<file path="src/rtl/issue_queue_scheduler.sv">
// Issue queue scheduler: holds dispatched entries and a physical-register
// readiness scoreboard. Each cycle it selects the oldest entry whose sources
// are ready. Memory entries leave in program order relative to other memory
// entries.
//
// Ports:
//   clk, rst                          clock, asynchronous active-high reset
//   disp_valid / disp_ready           dispatch handshake
//   disp_rs/rt/rw, disp_uses_rs/rt/rw source/dest tags and their use flags
//   disp_is_mem, disp_payload         memory flag, opaque payload
//   wb_valid, wb_tag                  writeback wakeup broadcast
//   issue_valid / issue_ready         issue handshake
//   issue_rw, issue_uses_rw           destination of the selected entry
//   issue_payload                     payload of the selected entry
//   flush                             synchronous mispredict flush
//   count                             number of occupied entries
module issue_queue_scheduler #(
  parameter int unsigned DEPTH     = 8,
  parameter int unsigned PREG_W    = 6,
  parameter int unsigned PAYLOAD_W = 64
) (
  input  logic                   clk,
  input  logic                   rst,
  input  logic                   disp_valid,
  output logic                   disp_ready,
  input  logic [PREG_W-1:0]      disp_rs,
  input  logic [PREG_W-1:0]      disp_rt,
  input  logic [PREG_W-1:0]      disp_rw,
  input  logic                   disp_uses_rs,
  input  logic                   disp_uses_rt,
  input  logic                   disp_uses_rw,
  input  logic                   disp_is_mem,
  input  logic [PAYLOAD_W-1:0]   disp_payload,
  input  logic                   wb_valid,
  input  logic [PREG_W-1:0]      wb_tag,
  output logic                   issue_valid,
  input  logic                   issue_ready,
  output logic [PREG_W-1:0]      issue_rw,
  output logic                   issue_uses_rw,
  output logic [PAYLOAD_W-1:0]   issue_payload,
  input  logic                   flush,
  output logic [$clog2(DEPTH):0] count
);

  localparam int unsigned IDX_W = $clog2(DEPTH);
  localparam int unsigned CNT_W = $clog2(DEPTH) + 1;
  localparam int unsigned NTAG  = 1 << PREG_W;

  // Entry storage
  logic [DEPTH-1:0]     valid;
  logic [DEPTH-1:0]     rs_rdy;
  logic [DEPTH-1:0]     rt_rdy;
  logic [DEPTH-1:0]     is_mem;
  logic [DEPTH-1:0]     uses_rw;
  logic [PREG_W-1:0]    rs    [DEPTH];
  logic [PREG_W-1:0]    rt    [DEPTH];
  logic [PREG_W-1:0]    rw    [DEPTH];
  logic [PAYLOAD_W-1:0] payload [DEPTH];
  // age[i][j] = 1 means entry j is older than entry i
  logic [DEPTH-1:0]     age   [DEPTH];
  // Scoreboard of ready physical registers
  logic [NTAG-1:0]      sb;

  logic [IDX_W-1:0]     free_idx;
  logic [DEPTH-1:0]     cand;
  logic [DEPTH-1:0]     older_mem;
  logic [DEPTH-1:0]     sel_oh;
  logic                 accept;
  logic                 do_issue;
  logic                 disp_rs_rdy;
  logic                 disp_rt_rdy;

  assign disp_ready = (count != CNT_W'(DEPTH));
  assign accept     = disp_valid && disp_ready;
  assign do_issue   = issue_valid && issue_ready;

  // Source readiness at dispatch, including same-cycle writeback bypass
  assign disp_rs_rdy = !disp_uses_rs || sb[disp_rs] || (wb_valid && (wb_tag == disp_rs));
  assign disp_rt_rdy = !disp_uses_rt || sb[disp_rt] || (wb_valid && (wb_tag == disp_rt));

  // Lowest-index free slot
  always_comb begin
    free_idx = '0;
    for (int i = DEPTH - 1; i >= 0; i--) begin
      if (!valid[i]) free_idx = IDX_W'(i);
    end
  end

  // Candidate selection and oldest-candidate pick
  always_comb begin
    cand      = '0;
    older_mem = '0;
    sel_oh    = '0;
    for (int i = 0; i < DEPTH; i++) begin
      older_mem[i] = |(age[i] & valid & is_mem);
      cand[i] = valid[i] && rs_rdy[i] && rt_rdy[i] && (!is_mem[i] || !older_mem[i]);
    end
    for (int i = 0; i < DEPTH; i++) begin
      sel_oh[i] = cand[i] && ((cand & age[i]) == '0);
    end
  end

  // Issue outputs driven from the chosen entry, zero when none
  always_comb begin
    issue_valid   = |cand;
    issue_rw      = '0;
    issue_uses_rw = 1'b0;
    issue_payload = '0;
    for (int i = 0; i < DEPTH; i++) begin
      if (sel_oh[i]) begin
        issue_rw      = rw[i];
        issue_uses_rw = uses_rw[i];
        issue_payload = payload[i];
      end
    end
  end

  // Entry, age matrix, scoreboard and occupancy state
  always_ff @(posedge clk or posedge rst) begin
    if (rst) begin
      valid   <= '0;
      rs_rdy  <= '0;
      rt_rdy  <= '0;
      is_mem  <= '0;
      uses_rw <= '0;
      count   <= '0;
      sb      <= '1;
      for (int i = 0; i < DEPTH; i++) begin
        rs[i]      <= '0;
        rt[i]      <= '0;
        rw[i]      <= '0;
        payload[i] <= '0;
        age[i]     <= '0;
      end
    end else if (flush) begin
      valid <= '0;
      count <= '0;
      sb    <= '1;
    end else begin
      // Wakeup of waiting sources
      if (wb_valid) begin
        for (int i = 0; i < DEPTH; i++) begin
          if (valid[i] && (rs[i] == wb_tag)) rs_rdy[i] <= 1'b1;
          if (valid[i] && (rt[i] == wb_tag)) rt_rdy[i] <= 1'b1;
        end
      end

      if (do_issue) valid <= valid & ~sel_oh;

      if (accept) begin
        valid[free_idx]   <= 1'b1;
        rs[free_idx]      <= disp_rs;
        rt[free_idx]      <= disp_rt;
        rw[free_idx]      <= disp_rw;
        uses_rw[free_idx] <= disp_uses_rw;
        is_mem[free_idx]  <= disp_is_mem;
        payload[free_idx] <= disp_payload;
        rs_rdy[free_idx]  <= disp_rs_rdy;
        rt_rdy[free_idx]  <= disp_rt_rdy;
        // New entry is youngest: nobody may regard its slot as older
        for (int x = 0; x < DEPTH; x++) age[x][free_idx] <= 1'b0;
        age[free_idx] <= valid;
      end

      // Scoreboard: a new producer's clear overrides a same-cycle set
      if (wb_valid) sb[wb_tag] <= 1'b1;
      if (accept && disp_uses_rw && (disp_rw != '0)) sb[disp_rw] <= 1'b0;

      case ({accept, do_issue})
        2'b10:   count <= count + CNT_W'(1);
        2'b01:   count <= count - CNT_W'(1);
        default: count <= count;
      endcase
    end
  end

endmodule

</file>
<file path="config.mk">
export PLATFORM = asap7
export DESIGN_NAME = issue_queue_scheduler
export DESIGN_NICKNAME = d
export VERILOG_FILES = /design/src/rtl/issue_queue_scheduler.sv
export SDC_FILE = /design/constraint.sdc
export NUM_CORES = 2
export LEC_CHECK = 0
export ABC_AREA = 1
export BUFFER_PORTS_ARGS = -buffer_cell BUFx2_ASAP7_75t_R
export CAP_MARGIN = 20
export CORE_ASPECT_RATIO = 0.7
export CORE_UTILIZATION = 47
export CORNER = TC
export CTS_CLUSTER_SIZE = 28
export DETAILED_ROUTE_END_ITERATION = 12
export PLACE_DENSITY = 0.65
export SLEW_MARGIN = 20
export SYNTH_ARGS = -nofsm -noshare
export SYNTH_HDL_FRONTEND = slang
export SYNTH_SLANG_ARGS = --single-unit
</file>
<file path="constraint.sdc">
# times in ps, capacitances in fF
create_clock -name clk -period 8880 [get_ports clk]
set_clock_uncertainty 15 [all_clocks]
set_input_delay 444 -clock clk [delete_from_list [all_inputs] [get_ports clk]]
set_output_delay 444 -clock clk [all_outputs]
set_load 10 [all_outputs]
</file>
==> metrics.cfg <==
[status]
status=finished clean

[logic_synthesis]
synth_top_cell_area_share_pct=44.2
syn_area_um2=711
synth_top_area_cell=DFFASRHQNx1
yosys-top-cells-count=927 x AO21x1, 828 x DFFASRHQNx1, 531 x NOR2x1
syn_area_per_cell_um2=0.140
synthCells=5073
synth_flop_cell=DFFASRHQNx1
synth-seq-cells=828
async_flop_share_pct=100
synth_area_leaders=DFFASRHQNx1 44%, AO21x1 11%, NOR2x1 6.5%
synth_most_common_cell=AO21x1
yosysWarnings=1
yosysSeqAreaShare_pct=44.2
ys_types=46

[timing]
tns_ps=0
drv_slew=0
setup_viol=0
hold_viol=0
period_minus_slack_ps=1343
rsz0062_at_grt=no
slew_headroom_pct=13.8
tightest_slew_ps=276
max_freq_ghz=0.745
fin_crit_sh_pct=15.1

[grt]
grt_first_pass_wirelength_mm=26.8
grt_usage_pct=12.7
grt_overflow_total=0
grt_start_max_net_pins=167
grt_pass1_vias=43000

[worst_setup_path]
path_class=reg -> out
crit_arrival_ps=884
r2r_slack_ps=8013
r2r_cells=14
required_ps=8421
r2r-end=payload[359]
worst_r2r_startpoint=valid[6]
cp_cell_sequence=INVx1 -> AOI22x1 -> NAND2x1 -> OAI21x1 -> NAND2x2 -> INVx2 -> AO22x2 -> NOR2x1 -> NAND2x1 -> BUFx3 -> BUFx3 -> OAI21x1 -> AOI21x1 -> OAI21x1 -> NAND2x2 -> BUFx2
cp_common_cell=OAI21x1
cp_slowest_cell=DFFASRHQNx1
critPathCaptureType=primary output
cp_max_fo=39
startpoint_type=flop
slowest_delay_ps=112

[clocking]
clock_sinks=828
ctsHoldBuffers=0
cts_buffers=45
clk_latency_ps=96
cts.htree.levels=2
ctsResizeCount=0
cts_tree=done
path_clk_slew_ps=16
root_buffer=BUFx16f
cts_setup_buffers=0
cts_max_path_buffers=3

[routing]
ant_nets=0
wirelength_mm=18.1
top_layer=M6
drc=0
drt_iter0_markers=1322
wl_per_cell_um=2.95
wl_m3_mm=8.07
wl_m2_mm=7.15
routed-via-count=50900
vias_per_cell=8.29
wl_m4_mm=2.58
drtPass1Iterations=6

[cells_and_area]
antennaDiodeCount=0
nNetsFinal=5907
drive_above_1_share_pct=12.2
final_util_pct=51.4
fill_cells=7649
syn_to_final_growth_pct=8.75

[die]
fp.dieH_um=34.5
row_count=120
die_w_um=48.5
start_util_pct=47.2
coreArea_um2=1500
dieArea_um2=1670
io_pins=175

[min_path]
hp-class=reg -> reg
whs_endpoint=age[49]
min_path_cells=1
hp-start=age[49]

[placed_design]
gp_congestion=0.622
dp_hpwl_mm=11.4
port_buffers=174

[power]
powerDensity_nw_per_um2=358
p_leak_nw=625
peakVddDrop_mv=0.231
power_uw=277

[run]
maxCapViolCount=0

## worst max-delay path, delay by kind of cell (launching register included)
family / cells / cell delay, ps
buffers and inverters: 5 / 295
AND/OR/NAND/NOR: 5 / 149
AO/OA/AOI/OAI: 6 / 164
flip-flops: 1 / 112
## registers in the layout (all words and copies together) (netlist names)
| name | flops |
|---|---|
| valid | 8 |
| rw | 48 |
| rs | 48 |
| age | 64 |
| rt_rdy | 8 |
| count | 4 |
| is_mem | 8 |
| payload | 512 |
| sb | 64 |
| rs_rdy | 8 |
| rt | 48 |
| uses_rw | 8 |
## power by group
| part | switching (mW) | total, mW | internal, mW |
|---|---|---|---|
| clock network | 0.0403 | 0.0980 | 0.0576 |
| logic | 0.0343 | 0.0585 | 0.0237 |
| registers | 0.0115 | 0.120 | 0.109 |
## worst max path at each step
stage | from | to | slack, ps | cells past startpoint
4_1_cts | valid[2] | issue_payload[38] | 7553 | 18
3_3_place_gp | valid[2] | issue_payload[34] | 7665 | 18
2_1_floorplan | rst | sb[0] | 5177 | 1
5_1_grt | valid[7] | issue_payload[36] | 7523 | 18
3_5_place_dp | valid[2] | issue_payload[38] | 7663 | 18
6_report | valid[2] | issue_payload[36] | 7537 | 16
## stage by stage
stage	instances	hold slack, ps	instance area, um^2	setup WS, ps
4_1_cts	6125	46.7	767	7553
2_1_floorplan	5900	42.3	747	5177
6_report	6140	46.0	773	7537
5_1_grt	6140	48.7	773	7523
3_3_place_gp	6046	45.2	743	7665
3_5_place_dp	6046	46.6	743	7663
## logic make-up after synthesis
logic type / synth area share [%]
xor gates and xnor gates: 1.60
AOI/OAI and AO/OA: 25.9
buffers and inverters: 7.85
other: 0.00615
and+or+nand+nor: 20.4
adders and majority gates: 0.0574
DFF: 44.2
## routing by layer
| metal | up-vias | track usage [%] |
|---|---|---|
| M7 | - | 0 |
| M6 | 0 | 0 |
| M5 | 4 | 1.51 |
| M4 | 251 | 3.38 |
| M3 | 4203 | 23.1 |
| M2 | 29000 | 34.7 |
| M1 | 17400 | - |
## placed cells by master, fill, tap and decap left out, types with 7 or more instances in the layout
master,count
BUFx8,9
BUFx6f,15
NAND2x2,80
AND2x2,44
OR3x1,56
DFFASRHQNx1,828
NAND3x1,92
NAND2x1,217
BUFx3,43
TIEHIx1,828
AND5x1,7
XNOR2x2,42
AOI22x1,24
INVx2,8
AND3x1,289
NOR2x1,531
NOR2x2,81
AO32x1,21
AOI21x1,312
AO221x1,10
OR4x1,12
NOR3x1,24
INVx3,7
BUFx24,51
XOR2x2,28
INVx1,515
OAI21x1,396
BUFx10,12
OA211x2,12
AO21x1,927
BUFx2,184
BUFx16f,8
OA21x2,70
AO22x1,15
## layout make-up
cell class                 instances  area [um^2]  share of cell area (%)
clock buffer                      72         23.0                    2.98
clock inverter                     7        0.948                   0.123
inverter                         530         23.6                    3.05
multi-input combinational       3323          341                    44.1
sequential                       828          314                    40.6
tap                              301         8.78                    1.14
tie                              828         36.2                    4.69
timing repair buffer             251         25.5                    3.30
Power figures use the tool's default switching activity.
